===== src/rtl/l1tlb_l2req_tracker_pkg.sv =====
// Shared types for the L1TLB <-> L2TLB miss-tracking path.
package l1tlb_l2req_tracker_pkg;

  localparam int L1TLB_NREQ   = 4;
  // rid field width in every message; wide enough for NREQ up to 16 and for
  // snoop rids that are not entry rids at all (they are only echoed in the sack)
  localparam int L1TLB_RID_FW = 4;

  typedef logic [11:0]             SC_hpaddr_type;
  typedef logic [11:0]             SC_ppaddr_type;
  typedef logic [7:0]              SC_dctlbe_type;
  typedef logic [L1TLB_RID_FW-1:0] SC_rid_type;

  typedef struct packed {
    SC_rid_type    rid;
    SC_hpaddr_type hpaddr;
  } I_l1tlbtol2tlb_req_type;

  typedef struct packed {
    SC_rid_type    rid;
    SC_hpaddr_type hpaddr;
    SC_ppaddr_type ppaddr;
    SC_dctlbe_type dctlbe;
  } I_l2tlbtol1tlb_ack_type;

  typedef struct packed {
    SC_rid_type    rid;
    SC_hpaddr_type hpaddr;
  } I_l2tlbtol1tlb_snoop_type;

  typedef struct packed {
    SC_rid_type rid;
  } I_l1tlbtol2tlb_sack_type;

  // payload carried by the fill output stage
  typedef struct packed {
    SC_hpaddr_type hpaddr;
    SC_ppaddr_type ppaddr;
    SC_dctlbe_type dctlbe;
  } L1TLB_fill_type;

endpackage


===== src/rtl/l1tlb_l2req_tracker_fflop.sv =====
// Single-entry valid/retry output register. Loads whenever it is empty or its
// current contents leave this cycle, so a stream can pass at full rate.
module l1tlb_fflop #(
  parameter int W = 8
) (
  input  logic         clk,
  input  logic         reset,
  input  logic         din_valid,
  output logic         din_retry,
  input  logic [W-1:0] din,
  output logic         dout_valid,
  input  logic         dout_retry,
  output logic [W-1:0] dout
);

  logic         valid_reg;
  logic [W-1:0] data_reg;

  assign din_retry  = valid_reg && dout_retry;
  assign dout_valid = valid_reg;
  assign dout       = data_reg;

  // hold while the consumer retries, otherwise take the next input
  always_ff @(posedge clk or posedge reset) begin
    if (reset) begin
      valid_reg <= 1'b0;
      data_reg  <= '0;
    end else if (!din_retry) begin
      valid_reg <= din_valid;
      if (din_valid) data_reg <= din;
    end
  end

endmodule


===== src/rtl/l1tlb_l2req_tracker_prio_enc.sv =====
// Lowest-index select: returns the index of the lowest set request bit.
module l1tlb_prio_enc #(
  parameter int N  = 4,
  parameter int IW = 2
) (
  input  logic [N-1:0]  req,
  output logic [IW-1:0] idx,
  output logic          any
);

  // scan from the top so the lowest set bit wins
  always_comb begin
    idx = '0;
    any = |req;
    for (int i = N - 1; i >= 0; i--) begin
      if (req[i]) idx = IW'(i);
    end
  end

endmodule


===== src/rtl/l1tlb_l2req_tracker.sv =====
// L1TLB miss tracker: allocates rids for misses, issues L2TLB requests, turns
// acks into L1TLB fills, and handles L2TLB snoops (invalidate + cancel + sack).
module l1tlb_l2req_tracker
  import l1tlb_l2req_tracker_pkg::*;
#(
  parameter int NREQ  = L1TLB_NREQ,
  parameter int RID_W = $clog2(NREQ)
) (
  input  logic                     clk,
  input  logic                     reset,
  input  logic                     miss_valid,
  output logic                     miss_retry,
  input  SC_hpaddr_type            miss_hpaddr,
  output logic                     fill_valid,
  input  logic                     fill_retry,
  output SC_hpaddr_type            fill_hpaddr,
  output SC_ppaddr_type            fill_ppaddr,
  output SC_dctlbe_type            fill_dctlbe,
  output logic                     inv_valid,
  output SC_hpaddr_type            inv_hpaddr,
  output logic                     l1tlbtol2tlb_req_valid,
  input  logic                     l1tlbtol2tlb_req_retry,
  output I_l1tlbtol2tlb_req_type   l1tlbtol2tlb_req,
  input  logic                     l2tlbtol1tlb_ack_valid,
  output logic                     l2tlbtol1tlb_ack_retry,
  input  I_l2tlbtol1tlb_ack_type   l2tlbtol1tlb_ack,
  input  logic                     l2tlbtol1tlb_snoop_valid,
  output logic                     l2tlbtol1tlb_snoop_retry,
  input  I_l2tlbtol1tlb_snoop_type l2tlbtol1tlb_snoop,
  output logic                     l1tlbtol2tlb_sack_valid,
  input  logic                     l1tlbtol2tlb_sack_retry,
  output I_l1tlbtol2tlb_sack_type  l1tlbtol2tlb_sack
);

  typedef enum logic [1:0] {FREE, SEND, WAIT, FILL} ent_state_e;

  localparam logic [NREQ-1:0] ONE = NREQ'(1);

  logic [NREQ-1:0] free_vec, send_vec, fill_vec, merge_vec, snoop_vec;
  logic [NREQ-1:0] alloc_vec, req_take_vec, ack_vec, fill_take_vec;
  SC_hpaddr_type   ent_hpaddr [NREQ];
  SC_ppaddr_type   ent_ppaddr [NREQ];
  SC_dctlbe_type   ent_dctlbe [NREQ];

  logic             alloc_any, send_any, fill_any;
  logic [RID_W-1:0] alloc_idx, send_idx, fill_idx, ack_idx;
  logic             miss_fire, merge_hit, snoop_fire, ack_rid_ok, ack_matched;
  logic             req_din_retry, fill_din_retry, sack_din_retry;
  logic             sack_pend_reg, inv_valid_reg;
  SC_rid_type       sack_rid_reg;
  SC_hpaddr_type    inv_hpaddr_reg;
  I_l1tlbtol2tlb_req_type  req_din;
  I_l1tlbtol2tlb_sack_type sack_din;
  L1TLB_fill_type          fill_din, fill_dout;

  // ---------------- global decode ----------------
  assign snoop_fire = l2tlbtol1tlb_snoop_valid && !l2tlbtol1tlb_snoop_retry;
  assign merge_hit  = |merge_vec;
  assign miss_retry = !merge_hit && !alloc_any;
  assign miss_fire  = miss_valid && !miss_retry;
  assign alloc_vec  = (miss_fire && !merge_hit) ? (ONE << alloc_idx) : '0;

  assign ack_idx     = l2tlbtol1tlb_ack.rid[RID_W-1:0];
  assign ack_rid_ok  = (l2tlbtol1tlb_ack.rid >> RID_W) == '0;
  assign ack_matched = |ack_vec;
  assign l2tlbtol1tlb_ack_retry = 1'b0;

  assign req_take_vec  = (send_any && !req_din_retry) ? (ONE << send_idx) : '0;
  assign fill_take_vec = (fill_any && !fill_din_retry) ? (ONE << fill_idx) : '0;

  l1tlb_prio_enc #(.N(NREQ), .IW(RID_W)) u_alloc_enc (.req(free_vec), .idx(alloc_idx), .any(alloc_any));
  l1tlb_prio_enc #(.N(NREQ), .IW(RID_W)) u_send_enc  (.req(send_vec), .idx(send_idx),  .any(send_any));
  l1tlb_prio_enc #(.N(NREQ), .IW(RID_W)) u_fill_enc  (.req(fill_vec), .idx(fill_idx),  .any(fill_any));

  // ---------------- per-entry FSMs ----------------
  for (genvar gi = 0; gi < NREQ; gi++) begin : g_ent
    ent_state_e    state_reg, state_next;
    logic          stale_reg, stale_next;
    SC_hpaddr_type hpaddr_reg, hpaddr_next;
    SC_ppaddr_type ppaddr_reg, ppaddr_next;
    SC_dctlbe_type dctlbe_reg, dctlbe_next;
    logic          is_free, is_send, is_live, is_fillable;

    // state register
    always_ff @(posedge clk or posedge reset) begin
      if (reset) begin
        state_reg  <= FREE;
        stale_reg  <= 1'b0;
        hpaddr_reg <= '0;
        ppaddr_reg <= '0;
        dctlbe_reg <= '0;
      end else begin
        state_reg  <= state_next;
        stale_reg  <= stale_next;
        hpaddr_reg <= hpaddr_next;
        ppaddr_reg <= ppaddr_next;
        dctlbe_reg <= dctlbe_next;
      end
    end

    // next state: a stale entry in FILL is dropped without producing a fill
    always_comb begin
      state_next  = state_reg;
      stale_next  = stale_reg;
      hpaddr_next = hpaddr_reg;
      ppaddr_next = ppaddr_reg;
      dctlbe_next = dctlbe_reg;
      case (state_reg)
        FREE: if (alloc_vec[gi]) begin
          state_next  = SEND;
          stale_next  = 1'b0;
          hpaddr_next = miss_hpaddr;
        end
        SEND: if (req_take_vec[gi]) state_next = WAIT;
        WAIT: if (ack_vec[gi]) begin
          state_next  = FILL;
          ppaddr_next = l2tlbtol1tlb_ack.ppaddr;
          dctlbe_next = l2tlbtol1tlb_ack.dctlbe;
        end
        FILL: if (stale_reg || fill_take_vec[gi]) state_next = FREE;
        default: state_next = FREE;
      endcase
      if (snoop_vec[gi]) stale_next = 1'b1;
    end

    // entry status decode
    always_comb begin
      is_free     = (state_reg == FREE);
      is_send     = (state_reg == SEND);
      is_live     = (state_reg != FREE);
      // a fill for a page being snooped this cycle must not reach the array
      is_fillable = (state_reg == FILL) && !stale_reg &&
                    !(snoop_fire && hpaddr_reg == l2tlbtol1tlb_snoop.hpaddr);
    end

    assign free_vec[gi]  = is_free;
    assign send_vec[gi]  = is_send;
    assign fill_vec[gi]  = is_fillable;
    assign snoop_vec[gi] = snoop_fire && is_live && (hpaddr_reg == l2tlbtol1tlb_snoop.hpaddr);
    // a snoop in the same cycle wins, so the miss then allocates a fresh entry
    assign merge_vec[gi] = is_live && !stale_reg && (hpaddr_reg == miss_hpaddr) && !snoop_vec[gi];
    assign ack_vec[gi]   = l2tlbtol1tlb_ack_valid && ack_rid_ok &&
                           (ack_idx == RID_W'(gi)) && (state_reg == WAIT);
    assign ent_hpaddr[gi] = hpaddr_reg;
    assign ent_ppaddr[gi] = ppaddr_reg;
    assign ent_dctlbe[gi] = dctlbe_reg;
  end

  // ---------------- request output ----------------
  always_comb begin
    req_din.rid    = L1TLB_RID_FW'(send_idx);
    req_din.hpaddr = ent_hpaddr[send_idx];
  end

  l1tlb_fflop #(.W($bits(I_l1tlbtol2tlb_req_type))) u_req_ff (
    .clk, .reset,
    .din_valid(send_any), .din_retry(req_din_retry), .din(req_din),
    .dout_valid(l1tlbtol2tlb_req_valid), .dout_retry(l1tlbtol2tlb_req_retry),
    .dout(l1tlbtol2tlb_req)
  );

  // ---------------- fill output ----------------
  always_comb begin
    fill_din.hpaddr = ent_hpaddr[fill_idx];
    fill_din.ppaddr = ent_ppaddr[fill_idx];
    fill_din.dctlbe = ent_dctlbe[fill_idx];
  end

  l1tlb_fflop #(.W($bits(L1TLB_fill_type))) u_fill_ff (
    .clk, .reset,
    .din_valid(fill_any), .din_retry(fill_din_retry), .din(fill_din),
    .dout_valid(fill_valid), .dout_retry(fill_retry), .dout(fill_dout)
  );

  assign fill_hpaddr = fill_dout.hpaddr;
  assign fill_ppaddr = fill_dout.ppaddr;
  assign fill_dctlbe = fill_dout.dctlbe;

  // ---------------- snoop: invalidate pulse and sack ----------------
  // only one snoop in flight: blocked while its sack is queued or presented
  assign l2tlbtol1tlb_snoop_retry = sack_pend_reg || l1tlbtol2tlb_sack_valid;
  assign inv_valid  = inv_valid_reg;
  assign inv_hpaddr = inv_hpaddr_reg;
  assign sack_din.rid = sack_rid_reg;

  // one-cycle invalidate and pending-sack capture for an accepted snoop
  always_ff @(posedge clk or posedge reset) begin
    if (reset) begin
      inv_valid_reg  <= 1'b0;
      inv_hpaddr_reg <= '0;
      sack_pend_reg  <= 1'b0;
      sack_rid_reg   <= '0;
    end else begin
      inv_valid_reg <= snoop_fire;
      if (snoop_fire) begin
        inv_hpaddr_reg <= l2tlbtol1tlb_snoop.hpaddr;
        sack_pend_reg  <= 1'b1;
        sack_rid_reg   <= l2tlbtol1tlb_snoop.rid;
      end else if (!sack_din_retry) begin
        sack_pend_reg  <= 1'b0;
      end
    end
  end

  l1tlb_fflop #(.W($bits(I_l1tlbtol2tlb_sack_type))) u_sack_ff (
    .clk, .reset,
    .din_valid(sack_pend_reg), .din_retry(sack_din_retry), .din(sack_din),
    .dout_valid(l1tlbtol2tlb_sack_valid), .dout_retry(l1tlbtol2tlb_sack_retry),
    .dout(l1tlbtol2tlb_sack)
  );

  // an ack must target a WAIT entry with the page that entry requested
  a_ack_to_wait: assert property (@(posedge clk) disable iff (reset)
    l2tlbtol1tlb_ack_valid |-> (ack_matched && ent_hpaddr[ack_idx] == l2tlbtol1tlb_ack.hpaddr));

endmodule


===== config.mk =====
export PLATFORM = asap7
export DESIGN_NAME = l1tlb_l2req_tracker
export DESIGN_NICKNAME = d
export VERILOG_FILES = /design/src/rtl/l1tlb_l2req_tracker_pkg.sv /design/src/rtl/l1tlb_l2req_tracker_fflop.sv /design/src/rtl/l1tlb_l2req_tracker_prio_enc.sv /design/src/rtl/l1tlb_l2req_tracker.sv
export SDC_FILE = /design/constraint.sdc
export NUM_CORES = 1
export LEC_CHECK = 0
export BUFFER_PORTS_ARGS = -buffer_cell BUFx2_ASAP7_75t_R
export CORE_MARGIN = 1
export CORE_UTILIZATION = 42
export CORNER = BC
export CTS_BUF_LIST = BUFx8_ASAP7_75t_R
export DETAILED_ROUTE_END_ITERATION = 7
export GPL_TIMING_DRIVEN = 0
export PLACE_DENSITY = 0.64
export SETUP_SLACK_MARGIN = 30.0
export SYNTH_ARGS = -nofsm -noshare
export SYNTH_HDL_FRONTEND = slang
export SYNTH_SLANG_ARGS = --single-unit

===== constraint.sdc =====
# times in ps, capacitances in fF
create_clock -name clk -period 543 [get_ports clk]
set_input_delay 27.15 -clock clk [delete_from_list [all_inputs] [get_ports clk]]
set_output_delay 27.15 -clock clk [all_outputs]
set_load 2 [all_outputs]

==> run_results.csv, run 1 <==
group,metric,value,unit
run_status,status,"complete, no violations",
timing,worst_pin_slew,87.85,ps
timing,max_freq,2607,MHz
global_route,grt_max_degree,55,
power,combPwrFrac,0.505,
routing,ant_nets,0,
cts,cts_num_sinks,211,
final_layout,n_antenna_cell,0,
timing,finalHoldViolCount,0,
synth,syn_inst,1226,
critical_path,cpMaxStageDelayCell,"DFFASRHQNx1",
timing,period_minus_slack,383.6,ps
place,post_dp_cell_area,203.5,µm²
cts,cts_resized,0,
floorplanning,initial_core_util,0.4257,
synth,synth_warnings,1,
cts,clock_latency,65,ps
global_route,grt_overflow,0,
floorplanning,io_pins,143,
cts,clockBufferDepth,3,
power,seq_power_share,0.362,
floorplanning,chipWidth,22.74,µm
critical_path,crit_chain,"XNOR2x2 > OR4x1 > OR5x1 > AO33x2 > OR3x1 > BUFx2 > NOR2x1 > BUFx2",
final_layout,final_area,215.1,µm²
critical_path,cp_top_family,"simple AND/OR/NAND/NOR gates",
critical_path,worstSetupPathType,"reg2out",
floorplanning,rows,76,
floorplanning,die_area,517.1,µm²
routing,via_count,13550,
cts,clk_pin_slew_worst_paths,13,ps
cts,cts_buffers,27,
routing,wl,4688,µm
timing,setup_viol_count_final,0,
cts,cts_root_buf,"BUFx8",
timing,rsz0062_at_grt,"false",
global_route,grt_pass1_wl,6989,µm
power,p_int,2283,µW
hold_path,hp-class,"in2reg",
floorplanning,core-area,424.4,µm²
critical_path,max_stage_delay,64,ps
power,switchingPower,1383,µW
timing,final_max_slew_viol_count,0,
critical_path,arrival,356,ps
floorplanning,die_h,22.74,µm
critical_path,cp-end-kind,"output port",
routing,vias_per_cell,7.432,
critical_path,start_kind,"flop",
cts,tritoncts,"done",
power,power_density,17040,nW/µm²
global_route,track_usage,0.1085,
timing,tns,0,ps
global_route,first_global_vias,12110,
final_layout,multiInputGateArea,86.97,µm²
critical_path,crit_buf_inv,2,
timing,clock_skew,4.949,ps
final_layout,register_area,79.99,µm²
synth,synthesis.area,180.7,µm²
final_layout,utilization,0.5069,
synth,synth_seq_cells,211,
critical_path,cp_max_fo,10,
synth,synth_cell_types,39,
place,portBuffers,107,
final_layout,n_fill_cell,2254,
synth,avgSynthCellArea,0.1474,µm²
routing,drc,0,
cts,htree_num_levels,1,
run,drv_cap,0,
routing,wl_per_cell,2.572,µm
routing,firstDrtPassIters,4,
power,switching_share,0.3772,
final_layout,drive_above_1_share,0.3848,
power,ir_drop,4.416,mV
timing,finalCritPeriodShare,0.7064,
place,dp_hpwl,3397,µm
power,clkPwrFrac,0.133,
critical_path,worst_ep_required_time,516,ps
power,power_leakage,0.1147,µW
final_layout,fin_nets,1723,
critical_path,crit_path_frequent_cell,"BUFx2",
power,power,3666,µW
timing,maxSlewHeadroom,0.7255,
final_layout,syn_to_final_growth,19.07,%
routing,drt_iter0_markers,234,
place,gp_congestion,0.5954,
synth,ys_seq_area_frac,0.4427,
-- final timing paths --
check	from	endpoint	slack, ps	depth (start not counted)
setup reg to reg	g_ent[3].hpaddr_reg[11]$_DFFE_PP0P_	g_ent[1].hpaddr_reg[2]$_DFFE_PP0P_	211	9
max in group asynchronous	reset	g_ent[3].dctlbe_reg[0]$_DFFE_PP0P_	430	8
hold reg to reg	g_ent[2].stale_reg$_DFFE_PP0P_	g_ent[2].stale_reg$_DFFE_PP0P_	44	1
setup / recovery	g_ent[3].hpaddr_reg[11]$_DFFE_PP0P_	miss_retry	159	8
hold / removal	l2tlbtol1tlb_ack[3]	g_ent[0].dctlbe_reg[3]$_DFFE_PP0P_	4	4
min in group asynchronous	reset	g_ent[0].ppaddr_reg[10]$_DFFE_PP0P_	15	6
-- layout make-up --
| cell class | count | share of cell area |
|---|---|---|
| Buffer | 98 | 0.03626 |
| Clock buffer | 31 | 0.02521 |
| Clock inverter | 18 | 0.004134 |
| Inverter | 133 | 0.02724 |
| Multi-Input combinational cell | 782 | 0.4043 |
| Sequential cell | 211 | 0.3718 |
| Tap cell | 152 | 0.02060 |
| Tie cell | 214 | 0.04351 |
| Timing Repair Buffer | 184 | 0.06696 |
-- power groups by stage --
stage / clock network [µW] / logic (µW) / registers (µW)
2_1_floorplan: 0 / 1540 / 1300
3_3_place_gp: 0 / 1800 / 1360
3_5_place_dp: 0 / 1820 / 1340
4_1_cts: 494 / 1840 / 1330
5_1_grt: 512 / 1920 / 1340
6_report: 487 / 1850 / 1330
-- cells in the final DEF, fill, tap and decap left out, types with 2 or more instances in the layout --
master	Yosys	layout
NAND2x1	148	148
OA31x2	13	13
BUFx4f	2	2
NOR3x1	2	2
BUFx3	14	14
OAI21x1	26	26
DFFASRHQNx1	211	211
OR4x1	22	22
OA21x2	156	156
OR5x1	3	3
TIELOx1	1	3
NOR2x2	2	2
XNOR2x2	38	38
OA211x2	28	28
INVx2	1	3
AND4x1	17	17
AND3x1	17	17
AO221x1	33	33
BUFx8	0	31
AO21x1	20	20
BUFx2	77	257
NOR2x1	37	37
BUFx6f	5	5
OR3x1	81	81
OAI22x1	33	33
TIEHIx1	1	211
AO22x1	2	2
AND2x2	13	13
XNOR2x1	6	6
AO32x1	2	2
AND5x1	2	2
OR2x2	15	15
XOR2x2	57	57
INVx1	132	146
AOI21x1	4	4
BUFx16f	0	4
-- cell usage after synthesis (all sizes together) --
cell | n | area share
AOI211 | 1 | 0.00097
OA31 | 13 | 0.016
BUF | 98 | 0.043
NOR2 | 39 | 0.020
AO221 | 33 | 0.027
AOI22 | 1 | 0.00081
AO33 | 1 | 0.00081
NAND2 | 148 | 0.072
AO21 | 20 | 0.0097
OA22 | 1 | 0.00081
OR5 | 3 | 0.0019
OR2 | 15 | 0.0073
TIEHI | 1 | 0.00024
DFFASRHQN | 211 | 0.44
NOR3 | 2 | 0.0018
AO22 | 2 | 0.0015
AND5 | 2 | 0.0013
NAND3 | 1 | 0.0016
OA211 | 28 | 0.018
OA21 | 156 | 0.088
OR3 | 81 | 0.039
OAI22 | 33 | 0.027
AO32 | 2 | 0.0013
XOR2 | 57 | 0.051
XNOR2 | 44 | 0.040
OR4 | 22 | 0.012
AND3 | 17 | 0.0082
AND4 | 17 | 0.0096
AOI21 | 4 | 0.0026
OAI21 | 26 | 0.017
TIELO | 1 | 0.00024
AND2 | 13 | 0.0063
INV | 133 | 0.032
-- through the flow --
| stage | setup WS (ps) | std cells | hold WS, ps |
|---|---|---|---|
| final | 159.4 | 1823 | 3.722 |
| after global routing | 147.4 | 1823 | 0.5687 |
| after CTS | 157.2 | 1823 | 0.7394 |
| after detailed placement | 219.3 | 1701 | 41.42 |
| after global placement | -18.94 | 1697 | 42.11 |
| after floorplan | 116.2 | 1438 | 30.78 |
-- worst min-delay path, delay by kind of cell --
| kind | cells | cell delay (ps) |
|---|---|---|
| compound gates | 1 | 17 |
| buf+inv | 3 | 38 |
-- cell families (layout without fill, tap and decap cells) --
group | count (synthesis) | in the layout | share of synthesized area
and+or+nand+nor | 360 | 360 | 0.1808
xor gates and xnor gates | 101 | 101 | 0.09014
DFF | 211 | 211 | 0.4427
AOI/OAI and AO/OA | 321 | 321 | 0.2104
other | 2 | 214 | 0.0004842
buffers and inverters | 231 | 464 | 0.07545
-- metal layers --
metal / wire length [µm] / global-route usage / up-vias
M7: 0 / 0 / -
M6: 0 / 0 / 0
M5: 162 / 0.02366 / 0
M4: 466 / 0.02438 / 135
M3: 2357 / 0.2272 / 938
M2: 1701 / 0.2541 / 7719
M1: - / - / 4757
-- repair_timing --
action,in CTS,in global routing
hold buffers,73,0
hold endpoints to repair,129,0
setup buffers,0,0
(Power assumes the default switching activity.)
==> run 2: changes to the inputs <==
--- a/config.mk
+++ b/config.mk
@@ -12,7 +12,7 @@
 export CTS_BUF_LIST = BUFx8_ASAP7_75t_R
 export DETAILED_ROUTE_END_ITERATION = 7
 export GPL_TIMING_DRIVEN = 0
-export PLACE_DENSITY = 0.64
+export PLACE_DENSITY = 0.66
 export SETUP_SLACK_MARGIN = 30.0
 export SYNTH_ARGS = -nofsm -noshare
 export SYNTH_HDL_FRONTEND = slang
==> constraint.sdc (replaced) <==
# times in ps, capacitances in fF
create_clock -name clk -period 310 [get_ports clk]
set_input_delay 15.5 -clock clk [delete_from_list [all_inputs] [get_ports clk]]
set_output_delay 15.5 -clock clk [all_outputs]
set_load 2 [all_outputs]
==> run 2 against run 1 <==
Against the previous run:
- final cell count increased by 8.3%
- sequential share of layout area fell by 2.6 points
- combinational power increased by 110%
- via count grew 5.6%
- register-to-register slack worse by 200 ps
- the flow now finishes with violations (negative setup slack)
==> run_results.csv, run 2 (synthesis gave the netlist of run 1 again) <==
group,metric,value,unit
floorplanning,die_area,517.1,µm²
final_layout,n_fill_cell,2183,
global_route,grt_pass1_wl,7489,µm
critical_path,cp-end-kind,"output port",
routing,wl,5072,µm
routing,ant_nets,0,
final_layout,n_antenna_cell,0,
critical_path,reg2reg_depth,9,
final_layout,drive_above_1_share,0.4443,
global_route,first_global_vias,13010,
critical_path,worstReg2RegEnd,"g_ent[1].hpaddr_reg[2]$_DFFE_PP0P_",
floorplanning,initial_core_util,0.4257,
floorplanning,io_pins,143,
cts,clockBufferDepth,3,
routing,via_count,14310,
critical_path,max_stage_delay,48,ps
critical_path,arrival,300,ps
critical_path,worstSetupPathType,"reg2out",
power,ir_drop,10.86,mV
critical_path,worst_ep_required_time,295,ps
global_route,grt_max_degree,74,
place,gp_congestion,0.6150,
timing,period_minus_slack,316.0,ps
critical_path,regToRegSetupSlack,15,ps
floorplanning,die_h,22.74,µm
global_route,grt_overflow,0,
final_layout,fin_nets,1879,
cts,cts_root_buf,"BUFx8",
critical_path,cpMaxStageDelayCell,"DFFASRHQNx1",
hold_path,worstHoldStart,"fill_retry",
timing,final_max_slew_viol_count,0,
timing,max_freq,3165,MHz
floorplanning,core-area,424.4,µm²
timing,clock_skew,4.316,ps
routing,wl_per_cell,2.568,µm
timing,holdWs,2.765,ps
run,drv_cap,0,
routing,vias_per_cell,7.245,
power,power_leakage,0.1324,µW
final_layout,final_common_cell,"BUFx2",
hold_path,hold_end,"u_fill_ff.dout_valid$_DFFE_PP0N_",
final_layout,utilization,0.5456,
run_status,status,"complete, but fails checks",
floorplanning,chipWidth,22.74,µm
cts,clock_latency,65,ps
timing,maxSlewHeadroom,0.3805,
routing,firstDrtPassIters,4,
place,portBuffers,107,
routing,drt_iter0_markers,337,
timing,finalHoldViolCount,0,
critical_path,r2r_start,"g_ent[2].hpaddr_reg[0]$_DFFE_PP0P_",
timing,rsz0062_at_grt,"true",
run_status,failed_checks,"negative setup slack",
timing,setup_viol_count_final,1,
floorplanning,rows,76,
hold_path,hold_depth,4,
critical_path,cp_max_fo,2,
timing,worst_pin_slew,198.3,ps
critical_path,crit_chain,"XNOR2x2 > OR4x1 > OR5x1 > AO33x2 > OR3x2 > BUFx6f > NOR2x2 > BUFx3",
power,power_density,30020,nW/µm²
final_layout,syn_to_final_growth,28.16,%
cts,cts_num_sinks,211,
timing,finalCritPeriodShare,1.019,
critical_path,start_kind,"flop",
final_layout,final_cell_mix,"BUFx2 (319), DFFASRHQNx1 (211), TIEHIx1 (211)",
hold_path,hp-class,"in2reg",
global_route,track_usage,0.1168,
timing,setup_ws,-5.984,ps
place,dp_hpwl,3393,µm
cts,cts_buffers,27,
cts,clk_pin_slew_worst_paths,12,ps
routing,drc,0,
cts,tritoncts,"done",
cts,htree_num_levels,1,
==> run 2: cell count changes in the layout (fill, tap and decap cells not counted), sizes merged <==
cell,change
INV,-6
BUF,+158
==> run 2: where the power goes <==
part	internal, µW	total, µW	switching, µW
clock	490	877	386
sequential	1790	2200	411
combinational	2100	3870	1770
total	4380	6950	2570
==> run 2: layout make-up <==
type / count / area (µm²) / share of cell area
clock inverter: 12 / 0.6561 / 0.002834
buffer: 98 / 9.652 / 0.04169
tie: 214 / 9.360 / 0.04043
clock buffer: 33 / 5.774 / 0.02494
tap: 152 / 4.432 / 0.01914
sequential: 211 / 79.99 / 0.3454
inverter: 133 / 5.905 / 0.02550
multi-input combinational: 782 / 87.45 / 0.3777
timing repair buffer: 340 / 28.33 / 0.1223
==> run 2: metal layers <==
metal,wire length [µm],up-vias,GRT usage
M3,2525,1068,0.2469
M7,0,-,0
M6,2,0,0
M5,171,2,0.02209
M1,-,5062,-
M4,581,152,0.02877
M2,1792,8024,0.2719
==> run 2: worst max-delay path by stage <==
stage	start	end	slack (ps)	cells after the start
2_1_floorplan	g_ent[3].hpaddr_reg[7]$_DFFE_PP0P_	g_ent[1].hpaddr_reg[0]$_DFFE_PP0P_	20	9
3_3_place_gp	g_ent[3].hpaddr_reg[11]$_DFFE_PP0P_	g_ent[1].hpaddr_reg[7]$_DFFE_PP0P_	-8	9
3_5_place_dp	g_ent[3].hpaddr_reg[11]$_DFFE_PP0P_	g_ent[1].hpaddr_reg[2]$_DFFE_PP0P_	-9	9
4_1_cts	g_ent[3].hpaddr_reg[8]$_DFFE_PP0P_	miss_retry	-6	8
5_1_grt	g_ent[2].hpaddr_reg[9]$_DFFE_PP0P_	miss_retry	-12	8
6_report	g_ent[2].hpaddr_reg[0]$_DFFE_PP0P_	miss_retry	-6	8
==> run 2: repair_timing <==
action | CTS | global route
setup buffers | 64 | 6
setup endpoints to repair | 87 | 84
hold endpoints to repair | 227 | 0
gates cloned | 8 | 3
pin swaps | 19 | 32
hold buffers | 149 | 0
gates resized for setup | 74 | 23
==> run 2: critical path, delay by kind of cell, from the launching register on <==
kind | cells | cell delay, ps
buf+inv | 2 | 30
xor+xnor | 1 | 27
compound gates | 1 | 32
flops | 1 | 48
simple gates | 4 | 97
==> run 2: metrics by stage <==
stage	std cells	TNS [ps]	setup slack [ps]	power (µW)	cell area, µm²
floorplan	1438	0	19.63	4967	190.0
global placement	1697	-113.8	-8.378	5526	202.3
detailed placement	1700	-120.9	-9.364	5537	203.3
CTS	1966	-5.577	-5.577	6863	229.9
global route	1975	-12.48	-12.48	7141	231.5
finish	1975	-5.984	-5.984	6951	231.5
==> run 3: changes to the inputs <==
==> constraint.sdc (replaced) <==
# times in ps, capacitances in fF
create_clock -name clk -period 310 [get_ports clk]
set_input_delay 62 -clock clk [delete_from_list [all_inputs] [get_ports clk]]
set_output_delay 62 -clock clk [all_outputs]
set_load 2 [all_outputs]
==> run 3 against run 2 <==
Against the previous run:
- the run still ends with negative setup slack unresolved
- fmax fell by 12%
- flip-flop and latch count did not move
- clock power barely moved
- clock-buffer cell count fell by 1
- highest routed layer is now M7
==> run_results.csv, run 3 (synthesis gave the netlist of run 1 again) <==
group,metric,value,unit
run_status,status,"complete, but fails checks",
run_status,failed_checks,"negative setup slack",
final_layout,drive_above_1_share,0.3986,
global_route,grt_overflow,0,
cts,cts_buffers,26,
final_layout,n_antenna_cell,0,
critical_path,r2r_start,"g_ent[3].hpaddr_reg[6]$_DFFE_PP0P_",
floorplanning,die_area,517.1,µm²
cts,tritoncts,"done",
timing,period_minus_slack,358.5,ps
final_layout,n_fill_cell,2204,
timing,setup_viol_count_final,1,
place,portBuffers,107,
place,post_dp_cell_area,203.6,µm²
global_route,grt_pass1_wl,7125,µm
timing,finalHoldViolCount,0,
run,drv_cap,0,
hold_path,hp-class,"in2async",
timing,final_max_slew_viol_count,0,
floorplanning,chipWidth,22.74,µm
critical_path,cp-end-kind,"output port",
floorplanning,initial_core_util,0.4257,
place,gp_congestion,0.5958,
final_layout,syn_to_final_growth,23.02,%
global_route,track_usage,0.1117,
floorplanning,core-area,424.4,µm²
power,ir_drop,8.602,mV
critical_path,start_kind,"flop",
critical_path,regToRegSetupSlack,11,ps
global_route,first_global_vias,12040,
cts,htree_num_levels,1,
cts,clockBufferDepth,3,
cts,clk_pin_slew_worst_paths,12,ps
routing,drc,0,
final_layout,final_area,222.3,µm²
critical_path,cp_max_fo,2,
routing,wl,4847,µm
routing,vias_per_cell,7.508,
final_layout,register_area,79.99,µm²
critical_path,worstReg2RegEnd,"g_ent[1].hpaddr_reg[6]$_DFFE_PP0P_",
routing,firstDrtPassIters,4,
routing,wl_per_cell,2.644,µm
final_layout,fin_nets,1733,
routing,m4RoutedLength,556,µm
floorplanning,io_pins,143,
routing,m3_length,2312,µm
timing,maxSlewHeadroom,0.2267,
timing,clock_skew,5.315,ps
place,dp_hpwl,3343,µm
routing,m2_length,1769,µm
power,power_density,31010,nW/µm²
critical_path,worstSetupPathType,"reg2out",
critical_path,reg2reg_depth,10,
critical_path,arrival,297,ps
routing,ant_nets,0,
routing,drt_iter0_markers,382,
timing,finalCritPeriodShare,1.157,
final_layout,multiInputGateArea,87.45,µm²
timing,rsz0062_at_grt,"true",
cts,cts_num_sinks,211,
power,power,6892,µW
floorplanning,rows,76,
routing,via_count,13760,
cts,clock_latency,65,ps
timing,max_freq,2789,MHz
power,power_leakage,0.1274,µW
floorplanning,die_h,22.74,µm
cts,cts_root_buf,"BUFx8",
timing,worst_pin_slew,247.5,ps
critical_path,worst_ep_required_time,248,ps
global_route,grt_max_degree,90,
timing,setup_ws,-48.54,ps
final_layout,final_cell_mix,"DFFASRHQNx1 (211), TIEHIx1 (211), BUFx2 (172)",
## run 3: cell count changes in the layout (fill, tap and decap cells not counted), moves of 2 or more
cell     change
BUFx6f       +2
INVx1        -2
INVx2        +6
BUFx12f      +8
BUFx4f       -2
BUFx3        -5
BUFx2      -147
## run 3: worst max-delay path by stage
stage | from | endpoint | slack (ps) | cells past startpoint
after floorplan | l2tlbtol1tlb_snoop[9] | miss_retry | 2 | 8
after global placement | reset | u_fill_ff.dout[12]$_DFFE_PP0P_ | -50 | 2
after detailed placement | l2tlbtol1tlb_snoop[3] | miss_retry | -42 | 9
after CTS | g_ent[3].hpaddr_reg[6]$_DFFE_PP0P_ | miss_retry | -50 | 8
after global routing | g_ent[3].hpaddr_reg[6]$_DFFE_PP0P_ | miss_retry | -54 | 8
final | g_ent[3].hpaddr_reg[6]$_DFFE_PP0P_ | miss_retry | -49 | 8
## run 3: where the power goes
part	internal [µW]	leakage (µW)	switching, µW
logic	2080	0.0964	1730
clock network	478	0.00531	397
registers	1790	0.0257	413
total	4350	0.127	2540
## run 3: layout make-up
| cell class | instances | area share |
|---|---|---|
| tie cells | 214 | 0.04211 |
| repair buffers | 195 | 0.08161 |
| inverters | 133 | 0.02657 |
| well taps | 152 | 0.01994 |
| flip-flops and latches | 211 | 0.3599 |
| clock buffers | 32 | 0.02519 |
| multi-input cells | 782 | 0.3935 |
| plain buffers | 98 | 0.04736 |
| clock inverters | 16 | 0.003870 |
## run 3: what timing repair did
| item | 4_1_cts | 5_1_grt |
|---|---|---|
| setup endpoints to repair | 86 | 83 |
| resized for setup | 77 | 24 |
| setup buffers | 64 | 12 |
| hold buffers | 0 | 0 |
| pin swaps | 28 | 12 |
| cloned | 9 | 1 |
## run 3: per-stage QoR
step	hold slack, ps	instances	util	setup WS [ps]	setup TNS [ps]
after global placement	42.17	1697	0.4782	-49.72	-8178
after CTS	6.583	1820	0.5184	-49.57	-49.57
after global routing	4.910	1833	0.5237	-54.23	-54.23
after floorplan	38.70	1438	-	1.881	0
final	4.881	1833	0.5237	-48.54	-48.54
after detailed placement	42.67	1699	0.4798	-42.19	-1894
## run 3: critical path, cell delays in order (launching register included)
cell and delay (ps):
DFFASRHQNx1 49, XNOR2x2 28, OR3x1 23, OR5x1 36, AO33x2 30, OR3x2 27
BUFx6f 14, NOR2x2 7, BUFx3 14
## run 3: per-layer routing
metal  GRT usage  part of all wire  up-vias
M1             -                 -     4775
M2        0.2703              0.36     7750
M3        0.2220              0.48     1081
M4       0.02430              0.11      151
M5       0.03082             0.041        4
M6             0                 0        2
M7      0.001535            0.0014        -
